**config.mk**
```make
export PLATFORM = asap7
export DESIGN_NAME = alu_exec_ctrl
export DESIGN_NICKNAME = d
export VERILOG_FILES = /design/src/rtl/alu_exec_pkg.sv /design/src/rtl/alu_exec_ctrl_cond_check.sv /design/src/rtl/alu_exec_ctrl.sv
export SDC_FILE = /design/constraint.sdc
export NUM_CORES = 1
export LEC_CHECK = 0
export ABC_AREA = 0
export BUFFER_PORTS_ARGS = -buffer_cell BUFx3_ASAP7_75t_R
export CORE_UTILIZATION = 45
export CORNER = TC
export DETAILED_ROUTE_END_ITERATION = 7
export MAX_ROUTING_LAYER = M5
export PLACE_DENSITY = 0.77
export SETUP_SLACK_MARGIN = 15.0
export SLEW_MARGIN = 40
export SYNTH_ARGS = -nofsm -noshare
export SYNTH_HDL_FRONTEND = slang
export SYNTH_SLANG_ARGS = --single-unit
```
**constraint.sdc**
```tcl
# times in ps, capacitances in fF
create_clock -name clk -period 305 [get_ports clk]
set_input_delay 91.5 -clock clk [delete_from_list [all_inputs] [get_ports clk]]
set_output_delay 91.5 -clock clk [all_outputs]
set_load 1 [all_outputs]
```
**src/rtl/alu_exec_pkg.sv**
```systemverilog
// Shared constants for the ALU execute controller: condition codes, NZCV bit
// positions and the controller FSM encoding.
package alu_exec_pkg;

  localparam logic [3:0] COND_EQ = 4'd0;
  localparam logic [3:0] COND_NE = 4'd1;
  localparam logic [3:0] COND_CS = 4'd2;
  localparam logic [3:0] COND_CC = 4'd3;
  localparam logic [3:0] COND_MI = 4'd4;
  localparam logic [3:0] COND_PL = 4'd5;
  localparam logic [3:0] COND_VS = 4'd6;
  localparam logic [3:0] COND_VC = 4'd7;
  localparam logic [3:0] COND_HI = 4'd8;
  localparam logic [3:0] COND_LS = 4'd9;
  localparam logic [3:0] COND_GE = 4'd10;
  localparam logic [3:0] COND_LT = 4'd11;
  localparam logic [3:0] COND_GT = 4'd12;
  localparam logic [3:0] COND_LE = 4'd13;
  localparam logic [3:0] COND_AL = 4'd14;
  localparam logic [3:0] COND_NV = 4'd15;

  localparam int NZCV_N = 3;
  localparam int NZCV_Z = 2;
  localparam int NZCV_C = 1;
  localparam int NZCV_V = 0;

  typedef enum logic [1:0] {
    ST_IDLE = 2'd0,
    ST_EXEC = 2'd1,
    ST_RESP = 2'd2
  } state_t;

endpackage

```
**src/rtl/alu_exec_ctrl_cond_check.sv**
```systemverilog
// Condition-code evaluator: purely combinational, zero latency, no handshake.
// Decides whether an instruction executes given cond and the current {N,Z,C,V}.
module cond_check
  import alu_exec_pkg::*;
(
  input  logic [3:0] i_cond,
  input  logic [3:0] i_nzcv,
  output logic       o_pass
);

  logic w_n, w_z, w_c, w_v;

  assign w_n = i_nzcv[NZCV_N];
  assign w_z = i_nzcv[NZCV_Z];
  assign w_c = i_nzcv[NZCV_C];
  assign w_v = i_nzcv[NZCV_V];

  always_comb begin
    o_pass = 1'b0;
    unique case (i_cond)
      COND_EQ: o_pass = w_z;
      COND_NE: o_pass = !w_z;
      COND_CS: o_pass = w_c;
      COND_CC: o_pass = !w_c;
      COND_MI: o_pass = w_n;
      COND_PL: o_pass = !w_n;
      COND_VS: o_pass = w_v;
      COND_VC: o_pass = !w_v;
      COND_HI: o_pass = w_c && !w_z;
      COND_LS: o_pass = !w_c || w_z;
      COND_GE: o_pass = (w_n == w_v);
      COND_LT: o_pass = (w_n != w_v);
      COND_GT: o_pass = !w_z && (w_n == w_v);
      COND_LE: o_pass = w_z || (w_n != w_v);
      // NV is treated as always, like AL
      COND_AL: o_pass = 1'b1;
      COND_NV: o_pass = 1'b1;
    endcase
  end

endmodule

```
**src/rtl/alu_exec_ctrl.sv**
```systemverilog
// Conditional execute front-end for the shifter/ALU; owns the NZCV register.
// Executed op: rsp_valid 2 cycles after accept, skipped op: 1 cycle; holds response until rsp_ready.
module alu_exec_ctrl
  import alu_exec_pkg::*;
#(
  parameter int         DATA_W   = 32,
  parameter logic [3:0] NZCV_RST = 4'b0000
) (
  input  logic              clk,
  input  logic              rst_n,

  input  logic              req_valid,
  output logic              req_ready,
  input  logic [3:0]        req_cond,
  input  logic              req_s,
  input  logic [3:0]        req_alu_op,
  input  logic [2:0]        req_shift_op,
  input  logic [7:0]        req_shift_num,
  input  logic [DATA_W-1:0] req_a,
  input  logic [DATA_W-1:0] req_shift_data,
  input  logic [3:0]        req_rd,

  output logic [DATA_W-1:0] alu_a,
  output logic [DATA_W-1:0] alu_shift_data,
  output logic [3:0]        alu_op,
  output logic [2:0]        alu_shift_op,
  output logic [7:0]        alu_shift_num,
  output logic              alu_s,
  output logic              alu_c_in,
  input  logic [DATA_W-1:0] alu_f,
  input  logic              alu_n,
  input  logic              alu_z,
  input  logic              alu_c,
  input  logic              alu_v,

  output logic              rsp_valid,
  input  logic              rsp_ready,
  output logic [DATA_W-1:0] rsp_result,
  output logic [3:0]        rsp_rd,
  output logic              rsp_we,
  output logic [3:0]        nzcv
);

  state_t r_state;
  state_t w_state_nxt;

  logic [3:0]        r_nzcv;
  logic [DATA_W-1:0] r_alu_a;
  logic [DATA_W-1:0] r_alu_shift_data;
  logic [3:0]        r_alu_op;
  logic [2:0]        r_alu_shift_op;
  logic [7:0]        r_alu_shift_num;
  logic              r_alu_s;
  logic [DATA_W-1:0] r_rsp_result;
  logic [3:0]        r_rsp_rd;
  logic              r_rsp_we;

  logic w_pass;
  logic w_req_ready;
  logic w_rsp_valid;
  logic w_accept;
  logic w_exec;

  cond_check u_cond_check (
    .i_cond (req_cond),
    .i_nzcv (r_nzcv),
    .o_pass (w_pass)
  );

  always_ff @(posedge clk or negedge rst_n) begin
    if (!rst_n) begin
      r_state <= ST_IDLE;
    end else begin
      r_state <= w_state_nxt;
    end
  end

  always_comb begin
    w_state_nxt = r_state;
    w_req_ready = 1'b0;
    w_rsp_valid = 1'b0;
    unique case (r_state)
      ST_IDLE: begin
        w_req_ready = 1'b1;
        if (req_valid) begin
          w_state_nxt = w_pass ? ST_EXEC : ST_RESP;
        end
      end
      ST_EXEC: begin
        w_state_nxt = ST_RESP;
      end
      ST_RESP: begin
        w_rsp_valid = 1'b1;
        if (rsp_ready) begin
          w_state_nxt = ST_IDLE;
        end
      end
      default: begin
        w_state_nxt = ST_IDLE;
      end
    endcase
  end

  assign w_accept = w_req_ready && req_valid;
  assign w_exec   = (r_state == ST_EXEC);

  // Flags change only on the EXEC edge, so the next request always sees them.
  always_ff @(posedge clk or negedge rst_n) begin
    if (!rst_n) begin
      r_nzcv           <= NZCV_RST;
      r_alu_a          <= '0;
      r_alu_shift_data <= '0;
      r_alu_op         <= '0;
      r_alu_shift_op   <= '0;
      r_alu_shift_num  <= '0;
      r_alu_s          <= 1'b0;
      r_rsp_result     <= '0;
      r_rsp_rd         <= '0;
      r_rsp_we         <= 1'b0;
    end else begin
      if (w_accept) begin
        r_rsp_rd <= req_rd;
        if (w_pass) begin
          r_alu_a          <= req_a;
          r_alu_shift_data <= req_shift_data;
          r_alu_op         <= req_alu_op;
          r_alu_shift_op   <= req_shift_op;
          r_alu_shift_num  <= req_shift_num;
          r_alu_s          <= req_s;
        end else begin
          r_rsp_result <= '0;
          r_rsp_we     <= 1'b0;
        end
      end
      if (w_exec) begin
        r_rsp_result <= alu_f;
        r_rsp_we     <= 1'b1;
        if (r_alu_s) begin
          r_nzcv <= {alu_n, alu_z, alu_c, alu_v};
        end
      end
    end
  end

  assign req_ready      = w_req_ready;
  assign rsp_valid      = w_rsp_valid;
  assign rsp_result     = r_rsp_result;
  assign rsp_rd         = r_rsp_rd;
  assign rsp_we         = r_rsp_we;
  assign nzcv           = r_nzcv;
  assign alu_a          = r_alu_a;
  assign alu_shift_data = r_alu_shift_data;
  assign alu_op         = r_alu_op;
  assign alu_shift_op   = r_alu_shift_op;
  assign alu_shift_num  = r_alu_shift_num;
  assign alu_s          = r_alu_s;
  assign alu_c_in       = r_nzcv[NZCV_C];

endmodule
```
**asap7_excerpts/config.mk**
```make
# From asap7/config.mk (excerpt)
# The design's config.mk overrides what is set with ?=.
export DONT_USE_CELLS          = *x1p*_ASAP7* *xp*_ASAP7*
export DONT_USE_CELLS          += SDF* ICG*
export IO_PLACER_H             ?= M4
export IO_PLACER_V             ?= M5
export MIN_ROUTING_LAYER       ?= M2
export MIN_CLK_ROUTING_LAYER   ?= M4
export MAX_ROUTING_LAYER       ?= M7
```
**asap7_excerpts/tech.lef**
```lef
# From asap7/lef/asap7_tech_1x_201209.lef (excerpt)
LAYER M1
  TYPE ROUTING ;
  DIRECTION VERTICAL ;
  PITCH 0.036 ;
  WIDTH 0.018 ;
END M1
LAYER M2
  TYPE ROUTING ;
  DIRECTION HORIZONTAL ;
  WIDTH 0.018 ;
  PITCH 0.045 0.036 ;
END M2
LAYER M3
  TYPE ROUTING ;
  DIRECTION VERTICAL ;
  PITCH 0.036 ;
  WIDTH 0.018 ;
END M3
LAYER M4
  TYPE ROUTING ;
  DIRECTION HORIZONTAL ;
  PITCH 0.048 ;
  WIDTH 0.024 ;
END M4
LAYER M5
  TYPE ROUTING ;
  DIRECTION VERTICAL ;
  PITCH 0.048 ;
  WIDTH 0.024 ;
END M5
LAYER M6
  TYPE ROUTING ;
  DIRECTION HORIZONTAL ;
  PITCH 0.064 ;
  WIDTH 0.032 ;
END M6
LAYER M7
  TYPE ROUTING ;
  DIRECTION VERTICAL ;
  PITCH 0.064 ;
  WIDTH 0.032 ;
  TYPE ROUTING ;
  DIRECTION VERTICAL ;
END M7
# From asap7/lef/asap7sc7p5t_28_R_1x_220121a.lef (excerpt)
SITE asap7sc7p5t
  CLASS CORE ;
  SIZE 0.054 BY 0.270 ;
END asap7sc7p5t
```
**asap7_excerpts/setRC.tcl**
```tcl
# From asap7/setRC.tcl (excerpt)
# Resistance in kohm and capacitance in fF, per um of wire. Final timing uses extracted values instead.
set_layer_rc -layer M2 -resistance 4.62311E-02 -capacitance 1.84542E-01
set_layer_rc -layer M3 -resistance 3.63251E-02 -capacitance 1.53955E-01
set_layer_rc -layer M4 -resistance 2.03083E-02 -capacitance 1.89434E-01
set_layer_rc -layer M5 -resistance 1.93005E-02 -capacitance 1.71593E-01
set_layer_rc -layer M6 -resistance 1.18619E-02 -capacitance 1.76146E-01
set_layer_rc -layer M7 -resistance 1.25311E-02 -capacitance 1.47030E-01
set_wire_rc -signal -resistance 3.23151E-02 -capacitance 1.73323E-01
set_wire_rc -clock -resistance 5.13971E-02 -capacitance 1.44549E-01
```
**asap7_excerpts/cells.lib**
```liberty
/* Excerpt of the cell library that the flow read, with its values unchanged. It holds, for a
   selection of cell families, the type with the most instances after synthesis of run 1. It also
   covers part of the worst setup path after layout of run 1. Delay tables are given for some arcs
   of that path, cut to the rows and columns near its slews and loads. Where several tables fit an
   arc's edges, the slowest sets its delay; tables that set no delay on this path are left out.
   Further tables are examples, with their first few index points only. Units and nominal
   conditions, the same in each file, are given once. Everything else is left out. */
/* asap7/lib/NLDM/asap7sc7p5t_AO_RVT_TT_nldm_211120.lib.gz */
library (asap7sc7p5t_AO_RVT_TT_nldm_211120) {
  delay_model : table_lookup;
  capacitive_load_unit (1,ff);
  leakage_power_unit : "1pW";
  time_unit : "1ps";
  voltage_unit : "1V";
  input_threshold_pct_fall : 50;
  input_threshold_pct_rise : 50;
  nom_temperature : 25;
  nom_voltage : 0.7;
  output_threshold_pct_fall : 50;
  output_threshold_pct_rise : 50;
  slew_lower_threshold_pct_fall : 10;
  slew_lower_threshold_pct_rise : 10;
  slew_upper_threshold_pct_fall : 90;
  slew_upper_threshold_pct_rise : 90;
  operating_conditions (PVT_0P7V_25C) {
    process : 1;
    temperature : 25;
    voltage : 0.7;
  }
  lu_table_template (delay_template_7x7_x1) {
    variable_1 : input_net_transition;
    variable_2 : total_output_net_capacitance;
  }
  power_lut_template (power_template_7x7_x1) {
    variable_1 : input_transition_time;
    variable_2 : total_output_net_capacitance;
  }
  cell (AO32x2_ASAP7_75t_R) {
    area : 0.13122;
    leakage_power () {
      value : 169.431;
    }
    pin (Y) {
      direction : output;
      function : "(A1 * A2 * A3) + (B1 * B2)";
      max_capacitance : 92.16;
      timing () {
        related_pin : "B1";
        timing_sense : positive_unate;
        timing_type : combinational;
        when : "(A1 * A2 * !A3 * B2)";
        cell_rise (delay_template_7x7_x1) {
          index_1 ("20, 40");
          index_2 ("1.44, 2.88, 5.76");
          values ( \
            "32.9062, 37.3414, 44.5996", \
            "39.1005, 43.525, 50.7748" \
          );
        }
      }
      internal_power () {
        related_pin : "B2";
        when : "(!A1 * !A2 * !A3 * B1)";
        rise_power (power_template_7x7_x1) {
          index_1 ("5, 10");
          index_2 ("1.44, 2.88");
          values ( \
            "0.172689, 0.178343", \
            "0.17008, 0.176007" \
          );
        }
      }
    }
    pin (A1) {
      direction : input;
      capacitance : 0.508399;
    }
    pin (A2) {
      direction : input;
      capacitance : 0.416656;
    }
    pin (A3) {
      direction : input;
      capacitance : 0.463995;
    }
    pin (B1) {
      direction : input;
      capacitance : 0.444464;
    }
    pin (B2) {
      direction : input;
      capacitance : 0.401344;
    }
  }
}
/* asap7/lib/NLDM/asap7sc7p5t_INVBUF_RVT_TT_nldm_220122.lib.gz */
library (asap7sc7p5t_INVBUF_RVT_TT_nldm_211120) {
  lu_table_template (delay_template_7x7_x1) {
    variable_1 : input_net_transition;
    variable_2 : total_output_net_capacitance;
  }
  cell (BUFx3_ASAP7_75t_R) {
    area : 0.08748;
    pin (Y) {
      direction : output;
      function : "A";
      max_capacitance : 92.16;
      timing () {
        related_pin : "A";
        timing_sense : positive_unate;
        timing_type : combinational;
        cell_rise (delay_template_7x7_x1) {
          index_1 ("5, 10, 20");
          index_2 ("2.88, 5.76, 11.52");
          values ( \
            "17.743, 21.9643, 29.8402", \
            "19.5031, 23.7218, 31.6066", \
            "22.7706, 26.961, 34.7612" \
          );
        }
      }
    }
    pin (A) {
      direction : input;
      capacitance : 0.62959;
    }
  }
  cell (INVx1_ASAP7_75t_R) {
    area : 0.04374;
    leakage_power () {
      value : 51.1588;
    }
    pin (Y) {
      direction : output;
      function : "!A";
      max_capacitance : 46.08;
    }
    pin (A) {
      direction : input;
      capacitance : 0.619928;
    }
  }
}
/* asap7/lib/NLDM/asap7sc7p5t_OA_RVT_TT_nldm_211120.lib.gz */
library (asap7sc7p5t_OA_RVT_TT_nldm_211120) {
  lu_table_template (delay_template_7x7_x1) {
    variable_1 : input_net_transition;
    variable_2 : total_output_net_capacitance;
  }
  cell (OA21x2_ASAP7_75t_R) {
    area : 0.10206;
    pin (Y) {
      direction : output;
      function : "(A1 * B) + (A2 * B)";
      max_capacitance : 92.16;
      timing () {
        related_pin : "A1";
        timing_sense : positive_unate;
        timing_type : combinational;
        cell_rise (delay_template_7x7_x1) {
          index_1 ("10, 20");
          index_2 ("1.44, 2.88, 5.76");
          values ( \
            "22.5516, 26.2269, 32.6024", \
            "25.8528, 29.4723, 35.859" \
          );
        }
      }
    }
    pin (A1) {
      direction : input;
      capacitance : 0.554684;
    }
    pin (A2) {
      direction : input;
      capacitance : 0.584891;
    }
    pin (B) {
      direction : input;
      capacitance : 0.572654;
    }
  }
}
/* asap7/lib/NLDM/asap7sc7p5t_SEQ_RVT_TT_nldm_220123.lib */
library (asap7sc7p5t_SEQ_RVT_TT_nldm_220123) {
  lu_table_template (delay_template_7x7) {
    variable_1 : input_net_transition;
    variable_2 : total_output_net_capacitance;
  }
  power_lut_template (passive_power_template_7x1) {
    variable_1 : input_transition_time;
  }
  cell (DFFASRHQNx1_ASAP7_75t_R) {
    area : 0.37908;
    leakage_power () {
      value : 288.555;
    }
    pin (QN) {
      direction : output;
      function : "IQN";
      max_capacitance : 46.08;
      timing () {
        related_pin : "CLK";
        timing_sense : non_unate;
        timing_type : rising_edge;
        cell_fall (delay_template_7x7) {
          index_1 ("10, 20");
          index_2 ("1.44, 2.88");
          values ( \
            "59.8579, 68.9454", \
            "63.2169, 72.3062" \
          );
        }
      }
    }
    pin (CLK) {
      direction : input;
      capacitance : 0.462899;
      internal_power () {
        when : "(!D * !RESETN * !SETN * !QN)";
        rise_power (passive_power_template_7x1) {
          index_1 ("5, 10");
          values ( \
            "0.267014, 0.264108" \
          );
        }
      }
    }
    pin (D) {
      direction : input;
      capacitance : 0.561679;
    }
    pin (RESETN) {
      direction : input;
      capacitance : 0.73979;
    }
    pin (SETN) {
      direction : input;
      capacitance : 1.07945;
    }
    ff (IQN,IQNN) {
      clear : "!SETN";
      clocked_on : "CLK";
      next_state : "!D";
      preset : "!RESETN";
    }
  }
}
/* asap7/lib/NLDM/asap7sc7p5t_SIMPLE_RVT_TT_nldm_211120.lib.gz */
library (asap7sc7p5t_SIMPLE_RVT_TT_nldm_211120) {
  lu_table_template (delay_template_7x7_x1) {
    variable_1 : input_net_transition;
    variable_2 : total_output_net_capacitance;
  }
  cell (AND2x2_ASAP7_75t_R) {
    area : 0.08748;
    leakage_power () {
      value : 149.786;
    }
    pin (Y) {
      direction : output;
      function : "(A * B)";
      max_capacitance : 92.16;
    }
    pin (A) {
      direction : input;
      capacitance : 0.483326;
    }
    pin (B) {
      direction : input;
      capacitance : 0.526322;
    }
  }
  cell (NAND2x1_ASAP7_75t_R) {
    area : 0.08748;
    pin (Y) {
      direction : output;
      function : "(!A) + (!B)";
      max_capacitance : 46.08;
      timing () {
        related_pin : "A";
        timing_sense : negative_unate;
        timing_type : combinational;
        cell_rise (delay_template_7x7_x1) {
          index_1 ("5, 10, 20");
          index_2 ("0.72, 1.44");
          values ( \
            "10.3771, 13.3413", \
            "12.0925, 15.154", \
            "15.7507, 18.7545" \
          );
        }
      }
    }
    pin (A) {
      direction : input;
      capacitance : 0.990183;
    }
    pin (B) {
      direction : input;
      capacitance : 0.990331;
    }
  }
  cell (NOR2x1_ASAP7_75t_R) {
    area : 0.08748;
    leakage_power () {
      value : 82.0628;
    }
    pin (Y) {
      direction : output;
      function : "(!A * !B)";
      max_capacitance : 46.08;
    }
    pin (A) {
      direction : input;
      capacitance : 1.00136;
    }
    pin (B) {
      direction : input;
      capacitance : 1.01718;
    }
  }
  cell (OR2x6_ASAP7_75t_R) {
    area : 0.17496;
    pin (Y) {
      direction : output;
      function : "(A) + (B)";
      max_capacitance : 184.32;
      timing () {
        related_pin : "B";
        timing_sense : positive_unate;
        timing_type : combinational;
        cell_rise (delay_template_7x7_x1) {
          index_1 ("20, 40");
          index_2 ("5.76, 11.52");
          values ( \
            "27.9131, 32.4645", \
            "34.4032, 38.8947" \
          );
        }
      }
    }
    pin (A) {
      direction : input;
      capacitance : 1.01676;
    }
    pin (B) {
      direction : input;
      capacitance : 1.00292;
    }
  }
}
```
# --- Word level (Yosys, flattened, before mapping) ---
# Cells that the tools add are included.
word_totals:
  in_bits: 128
  output_inout_bits: 124
  reg_bits: 123
  wordCells: 63
op_classes:
  mux: 13
  eq_ne: 22
  n_reduce_logical: 17
op_table:
  columns: ["op", "n"]
  rows:
  - ["32-bit 2-to-1 mux", 3]
  - ["4-bit equality test, second input constant", 8]
  - ["4-bit by 3-bit equality test with 1-bit output, second input constant", 4]
  - ["1-bit case mux with 15 select lines", 1]
  - ["4-bit by 2-bit equality test with 1-bit output, second input constant", 2]
  - ["2-bit AND reduction", 4]
  - ["2-bit 2-to-1 mux", 3]
  - ["2-bit case mux with 3 select lines", 1]
  - ["1-bit 2-to-1 mux", 5]
  - ["4-bit by 1-bit equality test with 1-bit output, second input constant", 1]
  - ["1-bit logical NOT", 4]
  - ["4-bit logical NOT", 1]
  - ["2-bit inequality test, second input constant", 2]
  - ["1-bit logical AND", 3]
  - ["2-bit by 1-bit equality test with 1-bit output, second input constant", 1]
  - ["2-bit equality test, second input constant", 1]
  - ["2-bit logical NOT", 1]
  - ["1-bit logical OR", 2]
  - ["2-bit by 1-bit inequality test with 1-bit output, second input constant", 1]
  - ["2-bit nonzero test", 1]
  - ["2-bit OR reduction", 1]
  - ["1-bit equality test", 1]
  - ["1-bit inequality test", 1]

# --- Longest topological paths before layout ---
# Gate-level depths: netlist of run 1.
logic_depth:
  depth_word: 6
  ltp_mapped: 9
  ltp_nobuf: 6

# --- Hierarchy ---
# From an unflattened synthesis of run 1, not the netlist that was laid out.
hier_totals:
  cells_unflattened: 628
  hier_area_um2: 86.824
by_module_without_submodules:
  columns: ["module", "instances", "seq_area_each_um2", "area_each_um2", "cells_each"]
  rows:
  - ["alu_exec_ctrl", 1, 46.627, 84.258, 603]
  - ["cond_check", 1, 0.000, 2.566, 25]

# --- Least setup slack after synthesis of run 1 ---
# Ideal clock, no wire load.
synth_path:
  kind: "input to register"
  from: "input req_cond[0]"
  to: "register r_alu_a[0], in the netlist alu_a[0]"
  path_buffers: 3
  t_arrival_ps: 301.8
  stages: 9
  setup_ps: 20.8
  path_slack_ps: -17.6
  t_required_ps: 284.2
  cell_sequence: "BUFx6f AND2x2 AO32x1 AO21x1 OA211x2 BUFx12f BUFx12f NOR2x1 AO32x2"
synth_between:
  elab_chain_len: 4
  word_cells_on_any_way: 19
  classes_between: "eq/ne (15); mux (1); reduce/logical (3)"
synth_lines:
  columns: ["element", "line_no", "rtl"]
  rows:
  - ["start: declaration", "alu_exec_ctrl.sv:14", "input logic [3:0] req_cond,"]
  - ["4-bit equality test", "alu_exec_ctrl_cond_check.sv:20", "unique case (i_cond)"]
  - ["2-bit OR reduction (no source line)", null, null]
  - ["1-bit case mux with 15 select lines (*)", "alu_exec_ctrl_cond_check.sv:20", null]
  - ["2-bit AND reduction (no source line) (*)", null, null]
  - ["end signal: assignment", "alu_exec_ctrl.sv:124", "r_alu_a <= req_a;"]
  - ["end: declaration", "alu_exec_ctrl.sv:48", "logic [DATA_W-1:0] r_alu_a;"]
# Mark *: on every way between the ends. The rest lies on a longest branch, timed or not.
# A chain may end at the register's enable or synchronous reset.

# --- Final worst setup path of run 1 ---
layout_path:
  from: "register r_nzcv[0], in the netlist nzcv[0]"
  to: "register r_alu_shift_data[18], in the netlist alu_shift_data[18]"
layout_between:
  elab_chain_len: 4
  word_cells_on_any_way: 7
  classes_between: "eq/ne (2); mux (1); reduce/logical (4)"
layout_lines:
  columns: ["element", "line_no", "rtl"]
  rows:
  - ["start: declaration", "alu_exec_ctrl.sv:47", "logic [3:0] r_nzcv;"]
  - ["start signal: assignment", "alu_exec_ctrl.sv:139", "r_nzcv <= {alu_n, alu_z, alu_c, alu_v};"]
  - ["1-bit equality test or 1-bit inequality test (tied branches)", null, null]
  - ["1-bit logical AND or 1-bit logical OR (tied branches)", "alu_exec_ctrl_cond_check.sv:33, alu_exec_ctrl_cond_check.sv:34", null]
  - ["1-bit case mux with 15 select lines (*)", "alu_exec_ctrl_cond_check.sv:20", null]
  - ["2-bit AND reduction (no source line) (*)", null, null]
  - ["end signal: assignment", "alu_exec_ctrl.sv:125", "r_alu_shift_data <= req_shift_data;"]
  - ["end: declaration", "alu_exec_ctrl.sv:49", "logic [DATA_W-1:0] r_alu_shift_data;"]
# Marks and branches as above.

# --- The excerpt's cells in the synthesized netlist of run 1 ---
synth_cells_by_type:
  columns: ["lib_cell", "n", "total_area_um2"]
  rows:
  - ["DFFASRHQNx1", 123, 46.627]
  - ["INVx1", 123, 5.380]
  - ["NOR2x1", 85, 7.436]
  - ["AO32x2", 80, 10.498]
  - ["AND2x2", 41, 3.587]
  - ["BUFx3", 11, 0.962]
  - ["NAND2x1", 5, 0.437]
  - ["OA21x2", 2, 0.204]
  - ["other types (20)", 105, 11.999]
  - ["all cells", 575, 87.130]

# --- Slew, load and delay along the final worst setup path of run 1 ---
# With extracted wires. A load is pins plus wire; the timer also models wire resistance, so a delay can differ from the table's value at that load.
layout_path_start:
  kind: "register to register"
  launch_clk_at_ps: 86.3
layout_arcs:
  columns: ["lib_cell", "arc", "edges", "input_wire_delay_ps", "input_slew_ps", "load_cap_fF", "arc_delay_ps"]
  rows:
  - ["DFFASRHQNx1", "CLK->QN", "rise->fall", 0.0, 14.8, 2.37, 67.2]
  - ["BUFx3", "A->Y", "fall->fall", 0.1, 35.1, 1.83, 27.3]
  - ["NAND2x1", "A->Y", "fall->rise", 0.1, 9.8, 0.49, 11.0]
  - ["OA211x2", "B->Y", "rise->rise", 0.0, 11.4, 1.93, 29.8]
  - ["OA21x2", "A1->Y", "rise->rise", 0.2, 16.6, 0.99, 23.6]
  - ["OA31x2", "A2->Y", "rise->rise", 0.1, 10.1, 4.51, 35.0]
  - ["OR2x6", "B->Y", "rise->rise", 0.3, 27.4, 6.21, 30.5]
  - ["BUFx3", "A->Y", "rise->rise", 0.4, 15.5, 9.24, 28.7]
  - ["AO32x2", "B1->Y", "rise->rise", 3.6, 35.2, 0.60, 35.0]
layout_path_end:
  t_arrival_ps: 379.4
  t_required_ps: 366.6
  path_slack_ps: -12.9

==> impl_metrics.toml, run 1 <==
[logic_synthesis]
yosys.area_share.simple = 0.145
synthCells = 575
synthAdderAreaFrac = 0
syn_avg_cell_area_um2 = 0.152
synth-xor-area-share = 0.00402
synth_comb_area_leader = "compound AO/OA/AOI/OAI gates"
ys_ff_latch = 123
synth_compound_area_frac = 0.188
synth.yosys.seq_area_share = 0.535
yosys_warnings = 1
synth.distinct_cells = 28
synth_area_um2 = 87.1

[finish]
fill_cells = 976
fin_nets = 1117
mostFrequentLayoutCells = "BUFx3, DFFASRHQNx1, TIEHIx1, INVx1, AO32x2"
layout.cells.most_common = "BUFx3"
antenna_cells = 0
areaGrowthSynthToFinish_pct = 47.7
drive_gt1_frac = 0.501
final_util = 0.673

[critical_path]
cp_data_arrival_time_ps = 379
critPathBufInv = 2
cp-start-kind = "flip-flop"
crit_top_cell = "BUFx3"
crit_chain = "BUFx3, NAND2x1, OA211x2, OA21x2, OA31x2, OR2x6, BUFx3, AO32x2"
crit_path_top_delay_cell = "DFFASRHQNx1"
critPathRequiredTime_ps = 367
crit_family = "compound AO/OA/AOI/OAI gates"
max_stage_delay_ps = 67
crit_start = "nzcv[0]"
cp-end-kind = "flip-flop"
cp_max_fo = 14
reg2reg_from = "nzcv[0]"
path_class = "flip-flop to flip-flop"

[flow_run]
cap_violations = 0

[cts]
htreeDepth = 4
clk_pin_slew_ps = 15
ctsLongestPathBuffers = 2
clockRootBuffer = "BUFx4"
insertion_delay_ps = 86
cts_hold_buffers = 0
numCtsBuffers = 17
cts.sink_count = 123
cts_tree = "done"

[timing]
tightest_slew_ps = 97.7
finalSetupTns_ps = -980
setup_viol = 111
drv_slew = 0
relSlewSlack = 0.695
layout_setup_ws_ps = -12.9
fin_skew_ps = 9.68
fin_crit_sh = 1.04
rsz0062_at_grt = "true"
clock.fmax_mhz = 3150
min_period_ps = 318
final_hold_viol_count = 0

[placed_design]
io_buffers = 251
place_hpwl_um = 1530
gp_congestion = 0.596

[global_routing]
grt_pass1_wl_um = 3410
grt_pass1_vias = 6748
grt_usage = 0.140
grt_max_degree = 86
grt_remaining_overflow = 0

[drt]
drtAntennaViolNets = 0
route.m4.wl_um = 272
drt_wl_total_um = 2290
avgRoutedWirePerCell_um = 2.08
drc = 0
routed.top_layer = "M5"
drt_iter0_markers = 166
firstDrtPassIters = 3
routedLengthm2_um = 716
routed-wl-m3_um = 1120
vias = 7131
viasPerCell = 6.46

[floorplan]
dieArea_um2 = 253
die_width_um = 15.9
core-area_um2 = 191
rows = 51
start_util = 0.456
io_pins = 252
fp.dieH_um = 15.9

[run_status]
violations = "setup timing"
outcome = "finished, violations left"

[hold_path]
hold_class = "input pin to async pin"

[power_and_ir_drop]
power_density_mw_per_mm2 = 22800
p_leak_nw = 101
ir_drop_mv = 6.46
stage by stage:
stage | area, um^2 | instances | setup WS [ps] | hold slack, ps | power [mW]
2_1_floorplan | 93.5 | 697 | -11.3 | 70.3 | 1.76
6_report | 129 | 1104 | -12.9 | 13.4 | 2.93
5_1_grt | 129 | 1104 | -18.9 | 8.45 | 3.03
3_3_place_gp | 116 | 1036 | -42.2 | 70.5 | 2.25
4_1_cts | 127 | 1098 | -9.32 | 12.5 | 2.91
3_5_place_dp | 116 | 1036 | -46.5 | 70.2 | 2.26
where the power goes:
| part | switching (mW) | internal (mW) | total (mW) |
|---|---|---|---|
| clock | 0.213 | 0.299 | 0.512 |
| combinational | 0.587 | 0.888 | 1.48 |
| sequential | 0.143 | 0.797 | 0.941 |
| total | 0.944 | 1.98 | 2.93 |
Yosys cell counts:
cell type / count / area share
AND2x2: 41 / 0.041
AND3x1: 2 / 0.0020
AND4x1: 1 / 0.0012
AO21x1: 11 / 0.011
AO32x1: 33 / 0.044
AO32x2: 80 / 0.12
AOI22x1: 1 / 0.0017
BUFx12f: 9 / 0.027
BUFx2: 29 / 0.024
BUFx3: 11 / 0.011
BUFx6f: 1 / 0.0017
DFFASRHQNx1: 123 / 0.54
INVx1: 123 / 0.062
INVx2: 3 / 0.0020
NAND2x1: 5 / 0.0050
NAND2x2: 1 / 0.0017
NAND3x1: 2 / 0.0037
NOR2x1: 85 / 0.085
NOR3x1: 1 / 0.0018
OA211x2: 3 / 0.0040
OA21x2: 2 / 0.0023
OA31x2: 1 / 0.0025
OAI21x1: 1 / 0.0013
OR2x2: 1 / 0.0010
OR3x1: 2 / 0.0020
TIEHIx1: 1 / 0.00050
XNOR2x1: 1 / 0.0020
XOR2x1: 1 / 0.0020
cell families after synthesis:
kind of cell    after synthesis
simple gates                141
buf+inv                     176
xor+xnor                      2
compound gates              132
flops                       123
other cells                   1
worst reg2reg max path: stages (launching register included):
cell	delay [ps]
DFFASRHQNx1	67
BUFx3	27
NAND2x1	11
OA211x2	30
OA21x2	24
OA31x2	35
OR2x6	31
BUFx3	29
AO32x2	39
repair_timing:
| action | CTS | global route |
|---|---|---|
| gates cloned | 10 | 2 |
| setup endpoints to repair | 120 | 128 |
| pin swaps | 19 | 9 |
| setup buffers | 20 | 4 |
| gates resized for setup | 42 | 16 |
routing by layer:
metal | up-vias | global-route usage
M6 | 0 | -
M4 | 181 | 0.0415
M7 | - | -
M2 | 3743 | 0.231
M5 | 0 | 0.0480
M3 | 571 | 0.212
M1 | 2636 | -
flip-flops by register name (all words and copies together) (netlist names):
name	cells
rsp_we	1
nzcv	4
alu_shift_data	32
alu_a	32
alu_shift_op	3
r_state	2
alu_op	4
rsp_rd	4
alu_shift_num	8
alu_s	1
rsp_result	32
path summary, 6_finish.rpt:
path / endpoint / slack [ps] / cells past startpoint
min: alu_shift_num[3] / 13 / 1
max: alu_shift_data[18] / -13 / 8
max in group asynchronous: nzcv[3] / 194 / 2
min reg2reg: rsp_rd[1] / 70 / 2
min in group clk: nzcv[0] / 26 / 2
max reg2reg: alu_shift_data[18] / -13 / 8
final cells by class:
class                           instances  area, um^2  share of cell area
Sequential cell                       123        46.6               0.362
Timing Repair Buffer                  320        31.7               0.247
Multi-Input combinational cell        278        31.2               0.242
Inverter                              126        5.64              0.0438
Tie cell                              123        5.38              0.0418
Clock buffer                           21        4.16              0.0323
Tap cell                              102        2.97              0.0231
Clock inverter                         11        1.01             0.00782
Power figures use the tool's default switching activity.
==> run 2: changes to the inputs <==
--- a/config.mk
+++ b/config.mk
@@ -7,6 +7,7 @@
 export LEC_CHECK = 0
 export ABC_AREA = 0
 export BUFFER_PORTS_ARGS = -buffer_cell BUFx3_ASAP7_75t_R
+export CORE_MARGIN = 1.2
 export CORE_UTILIZATION = 45
 export CORNER = TC
 export DETAILED_ROUTE_END_ITERATION = 7
@@ -16,4 +17,6 @@
 export SLEW_MARGIN = 40
 export SYNTH_ARGS = -nofsm -noshare
 export SYNTH_HDL_FRONTEND = slang
+export SYNTH_HIERARCHICAL = 1
+export SYNTH_MINIMUM_KEEP_SIZE = 0
 export SYNTH_SLANG_ARGS = --single-unit
==> impl_metrics.toml, run 2 <==
[cts]
ctsLongestPathBuffers = 2
htreeDepth = 4
cts.sink_count = 123
clk_pin_slew_ps = 17
insertion_delay_ps = 83
clockRootBuffer = "BUFx4"
cts_tree = "done"
numCtsBuffers = 17
cts_hold_buffers = 0

[finish]
fill_cells = 955
layout.cells.most_common = "BUFx3"
areaGrowthSynthToFinish_pct = 48.8
final_util = 0.693
fin_nets = 1164
antenna_cells = 0
mostFrequentLayoutCells = "BUFx3, INVx1, DFFASRHQNx1, TIEHIx1, NOR2x1"
drive_gt1_frac = 0.376

[drt]
vias = 7100
drtAntennaViolNets = 0
drc = 0
drt_wl_total_um = 2310
firstDrtPassIters = 4
viasPerCell = 6.18
drt_iter0_markers = 153
avgRoutedWirePerCell_um = 2.01

[power_and_ir_drop]
p_leak_nw = 99.9
ir_drop_mv = 6.17
power_density_mw_per_mm2 = 22700
p_total_mw = 2.93

[critical_path]
critPathBufInv = 3
critPathRequiredTime_ps = 379
cp_max_fo = 13
crit_chain = "INVx2, XNOR2x1, OA211x2, OR4x1, AO21x1, NAND3x1, AND4x2, BUFx12f, BUFx12f, NOR2x1, AO21x1"
cp-start-kind = "flip-flop"
cp-end-kind = "flip-flop"
cp_data_arrival_time_ps = 439
max_stage_delay_ps = 59
crit_family = "simple AND/OR/NAND/NOR gates"
path_class = "flip-flop to flip-flop"
crit_path_top_delay_cell = "DFFASRHQNx1"

[logic_synthesis]
yosys_warnings = 33
synth.area.top_cells = "DFFASRHQNx1, NOR2x1, AO21x1"
ys_ff_latch = 123
syn_avg_cell_area_um2 = 0.138
synthTopCellsByCount = "INVx1, DFFASRHQNx1, NOR2x1, AO21x1"
async_flop_share = 1.00
synth.distinct_cells = 23
synthCells = 628
synth_area_um2 = 86.8
yosys.area.top_type_share = 0.537
yosysTopAreaCell = "DFFASRHQNx1"
synth_most_common_cell = "INVx1"
synth.yosys.seq_area_share = 0.537
synthFlopType = "DFFASRHQNx1"

[timing]
hold_slack_ps = 25.6
tightest_slew_ps = 108
layout_setup_ws_ps = -59.3
final_hold_viol_count = 0
rsz0062_at_grt = "true"
relSlewSlack = 0.664
clock.fmax_mhz = 2750
fin_crit_sh = 1.19
drv_slew = 0
fin_skew_ps = 5.70
setup_viol = 117
min_period_ps = 364

[floorplan]
die_width_um = 16.3
fp.dieH_um = 16.3
start_util = 0.465
rows = 50
core-area_um2 = 187
dieArea_um2 = 265
io_pins = 252

[global_routing]
grt_pass1_wl_um = 3450
grt_remaining_overflow = 0
grt_pass1_vias = 6613
grt_max_degree = 93
grt_usage = 0.134

[flow_run]
cap_violations = 0

[run_status]
outcome = "finished, violations left"
violations = "setup timing"

[placed_design]
gp_congestion = 0.605
place_hpwl_um = 1670
post-place-ws_ps = -69.7
io_buffers = 251

[hold_path]
hold_class = "input pin to flip-flop"
-- run 2: cell count changes in the layout (fill, tap and decap cells not counted), sizes merged, moves of 31 or more --
cell | previous run | this run
OA211 | 3 | 34
AND3 | 2 | 34
AO21 | 11 | 89
AO32 | 113 | 0
AND2 | 41 | 4
NOR2 | 85 | 116
OR3 | 2 | 34
-- run 2: area by class of cell --
type                       instances  area [um^2]  area share
tie                              123         5.38      0.0416
sequential                       123         46.6       0.361
clock inverter                    14         2.76      0.0213
inverter                         130         5.76      0.0446
multi-input combinational        333         31.2       0.242
timing repair buffer             308         31.0       0.240
clock buffer                      18         3.54      0.0274
tap                              100         2.92      0.0226
-- run 2: final timing paths --
kind                          start          endpoint  slack [ps]  cells after the start
min in group asynchronous     rst_n           nzcv[1]          32                      2
max                         nzcv[0]         alu_op[3]         -59                     11
max in group asynchronous     rst_n  alu_shift_num[6]         181                      4
min reg2reg                  rsp_we            rsp_we          72                      2
min                        req_a[6]          alu_a[6]          26                      2
max reg2reg                 nzcv[0]         alu_op[3]         -59                     11
-- run 2: repair_timing --
item,in CTS,in global routing
endpoints found under the setup margin,123,122
pin swaps,15,8
setup buffers,15,2
gates cloned,5,4
gates resized for setup,33,17
-- run 2: cell families after synthesis --
| group | synth area share |
|---|---|
| flops | 0.537 |
| xor+xnor | 0.00940 |
| simple gates | 0.201 |
| other cells | 0.000504 |
| compound gates | 0.146 |
| buf+inv | 0.106 |
-- run 2: where the power goes --
part           internal, mW  total (mW)  switching (mW)  leakage, nW
clock                 0.270       0.511           0.241         7.22
combinational         0.842        1.45           0.605         71.7
sequential            0.799       0.972           0.174         20.9
-- run 2: per-stage QoR --
stage,instance area (um^2),setup TNS (ps),std cells
after floorplan,92.8,-4501,750
after global placement,117,-6517,1094
after detailed placement,117,-6725,1094
after CTS,127,-5292,1144
after global routing,129,-6620,1149
final,129,-5695,1149
-- run 2: per-layer routing --
| layer | vias to the layer above | routed length, um | track usage |
|---|---|---|---|
| M1 | 2666 | - | - |
| M5 | 0 | 205 | 0.0584 |
| M6 | 0 | 0 | - |
| M4 | 183 | 263 | 0.0366 |
| M2 | 3703 | 771 | 0.215 |
| M7 | - | 0 | - |
| M3 | 548 | 1070 | 0.197 |
==> run 3: changes to the inputs <==
--- a/config.mk
+++ b/config.mk
@@ -5,14 +5,14 @@
 export SDC_FILE = /design/constraint.sdc
 export NUM_CORES = 1
 export LEC_CHECK = 0
-export ABC_AREA = 0
+export ABC_AREA = 1
 export BUFFER_PORTS_ARGS = -buffer_cell BUFx3_ASAP7_75t_R
 export CORE_MARGIN = 1.2
 export CORE_UTILIZATION = 45
 export CORNER = TC
 export DETAILED_ROUTE_END_ITERATION = 7
 export MAX_ROUTING_LAYER = M5
-export PLACE_DENSITY = 0.77
+export PLACE_DENSITY = 0.75
 export SETUP_SLACK_MARGIN = 15.0
 export SLEW_MARGIN = 40
 export SYNTH_ARGS = -nofsm -noshare
==> impl_metrics.toml, run 3 <==
[run_status]
outcome = "finished, violations left"
violations = "setup timing"

[global_routing]
grt_usage = 0.121
grt_pass1_wl_um = 3600
grt_pass1_vias = 7025
grt_remaining_overflow = 0
grt_max_degree = 57

[finish]
mostFrequentLayoutCells = "BUFx3, INVx1, DFFASRHQNx1, TIEHIx1, AOI21x1"
layout.cells.most_common = "BUFx3"
final_util = 0.667
areaGrowthSynthToFinish_pct = 44.4
fin_nets = 1226
antenna_cells = 0
drive_gt1_frac = 0.404

[critical_path]
max_stage_delay_ps = 64
cp-end-kind = "flip-flop"
path_class = "flip-flop to flip-flop"
critPathRequiredTime_ps = 367
crit_family = "buffers and inverters"
critPathBufInv = 5
cp-start-kind = "flip-flop"
cp_data_arrival_time_ps = 382
crit_top_cell = "NOR2x1"
cp_max_fo = 7
regToRegSetupSlack_ps = -14
crit_chain = "INVx2, BUFx3, NOR2x1, OAI21x1, AOI21x1, NOR2x1, NAND3x2, INVx6, BUFx6f, BUFx12f, NOR3x2, NOR2x2"
crit_path_top_delay_cell = "DFFASRHQNx1"

[power_and_ir_drop]
ir_drop_mv = 7.72
p_total_mw = 3.15
power_density_mw_per_mm2 = 21000
p_leak_nw = 108

[placed_design]
place_hpwl_um = 1800
gp_congestion = 0.603
post-place-ws_ps = -54.7
io_buffers = 251

[floorplan]
core-area_um2 = 225
dieArea_um2 = 309
fp.dieH_um = 17.6
die_width_um = 17.6
io_pins = 252
rows = 55
start_util = 0.462

[cts]
cts_tree = "done"
clk_pin_slew_ps = 17
ctsLongestPathBuffers = 2
insertion_delay_ps = 84
numCtsBuffers = 17
clockRootBuffer = "BUFx4"
cts.sink_count = 123
htreeDepth = 4

[drt]
avgRoutedWirePerCell_um = 1.96
drtAntennaViolNets = 0
drt_wl_total_um = 2400
viasPerCell = 6.03
drc = 0
drt_iter0_markers = 133
vias = 7357
firstDrtPassIters = 4

[logic_synthesis]
synth_area_um2 = 104
synth.area.top_cells = "DFFASRHQNx1, NOR3x1, AOI21x1"
ys_ff_latch = 123
synth_most_common_cell = "INVx1"
synth.yosys.seq_area_share = 0.449
synthCells = 674
synthFlopType = "DFFASRHQNx1"
yosysTopAreaCell = "DFFASRHQNx1"
synthTopCellsByCount = "INVx1, DFFASRHQNx1, AOI21x1, NOR3x1, NOR2x1"
yosys.area.top_type_share = 0.449
yosys_warnings = 33
synth.distinct_cells = 26
syn_avg_cell_area_um2 = 0.154
async_flop_share = 1.00

[timing]
hold_slack_ps = 19.4
rsz0062_at_grt = "true"
setup_viol = 113
relSlewSlack = 0.606
layout_setup_ws_ps = -14.3
tightest_slew_ps = 126
drv_slew = 0
final_hold_viol_count = 0
fin_crit_sh = 1.05
fin_skew_ps = 5.83
finalSetupTns_ps = -799
min_period_ps = 319
clock.fmax_mhz = 3130

[flow_run]
cap_violations = 0

[hold_path]
hold_class = "input pin to async pin"
==> run 3: cell count changes after synthesis, moves of 42 or more <==
cell and change:
AOI21x1 +86, AO21x1 -85, NOR3x1 +81, NOR2x1 -61
NAND2x1 +53, OAI21x1 +42
==> run 3: worst paths after layout <==
path	cells past startpoint	start	endpoint
hold reg to reg	1	rsp_result[12]	rsp_result[12]
max in group asynchronous	3	rst_n	alu_shift_data[3]
min in group clk	3	alu_f[11]	rsp_result[11]
setup reg to reg	12	nzcv[0]	alu_a[3]
hold / removal	2	rst_n	rsp_rd[0]
setup / recovery	12	nzcv[0]	alu_a[3]
==> run 3: stage by stage <==
| stage | cell area [um^2] | instances |
|---|---|---|
| floorplan | 109 | 796 |
| global placement | 134 | 1158 |
| detailed placement | 134 | 1158 |
| CTS | 143 | 1202 |
| global route | 150 | 1221 |
| finish | 150 | 1221 |
==> run 3: area by class of cell <==
cell class,count,area [um^2]
inverters,133,6.08
repair buffers,327,32.7
flip-flops and latches,123,46.6
fillers,1115,74.7
multi-input cells,373,49.6
well taps,110,3.21
clock buffers,17,3.37
tie cells,123,5.38
clock inverters,15,2.86
==> run 3: logic make-up after synthesis <==
logic type / synth area share
simple gates: 0.284
buf+inv: 0.114
compound gates: 0.149
flops: 0.449
xor+xnor: 0.00337
other cells: 0.000422
==> run 3: worst reg2reg max path, stage by stage, from the launching register on <==
cell	delay [ps]
DFFASRHQNx1	64
INVx2	24
BUFx3	23
NOR2x1	12
OAI21x1	16
AOI21x1	14
NOR2x1	18
NAND3x2	18
INVx6	16
BUFx6f	27
BUFx12f	36
NOR3x2	20
NOR2x2	12
==> run 3: per-layer routing <==
| layer | track usage | wire [um] | vias up |
|---|---|---|---|
| M1 | - | - | 2763 |
| M2 | 0.196 | 811 | 3912 |
| M3 | 0.179 | 1150 | 495 |
| M4 | 0.0368 | 226 | 187 |
| M5 | 0.0469 | 205 | 0 |
| M6 | - | 0 | 0 |
| M7 | - | 0 | - |
==> run 3: power breakdown <==
| part | internal, mW | leakage, nW | switching [mW] |
|---|---|---|---|
| Sequential | 0.802 | 21.8 | 0.101 |
| Combinational | 0.806 | 79.0 | 0.938 |
| Clock | 0.261 | 7.03 | 0.245 |
| Total | 1.87 | 108 | 1.28 |
==> run 3: repair_timing <==
item,4_1_cts,5_1_grt
gates resized for setup,31,44
setup endpoints to repair,123,122
pin swaps,1,10
setup buffers,12,18
hold endpoints to repair,0,2
hold buffers,0,1
gates cloned,0,3
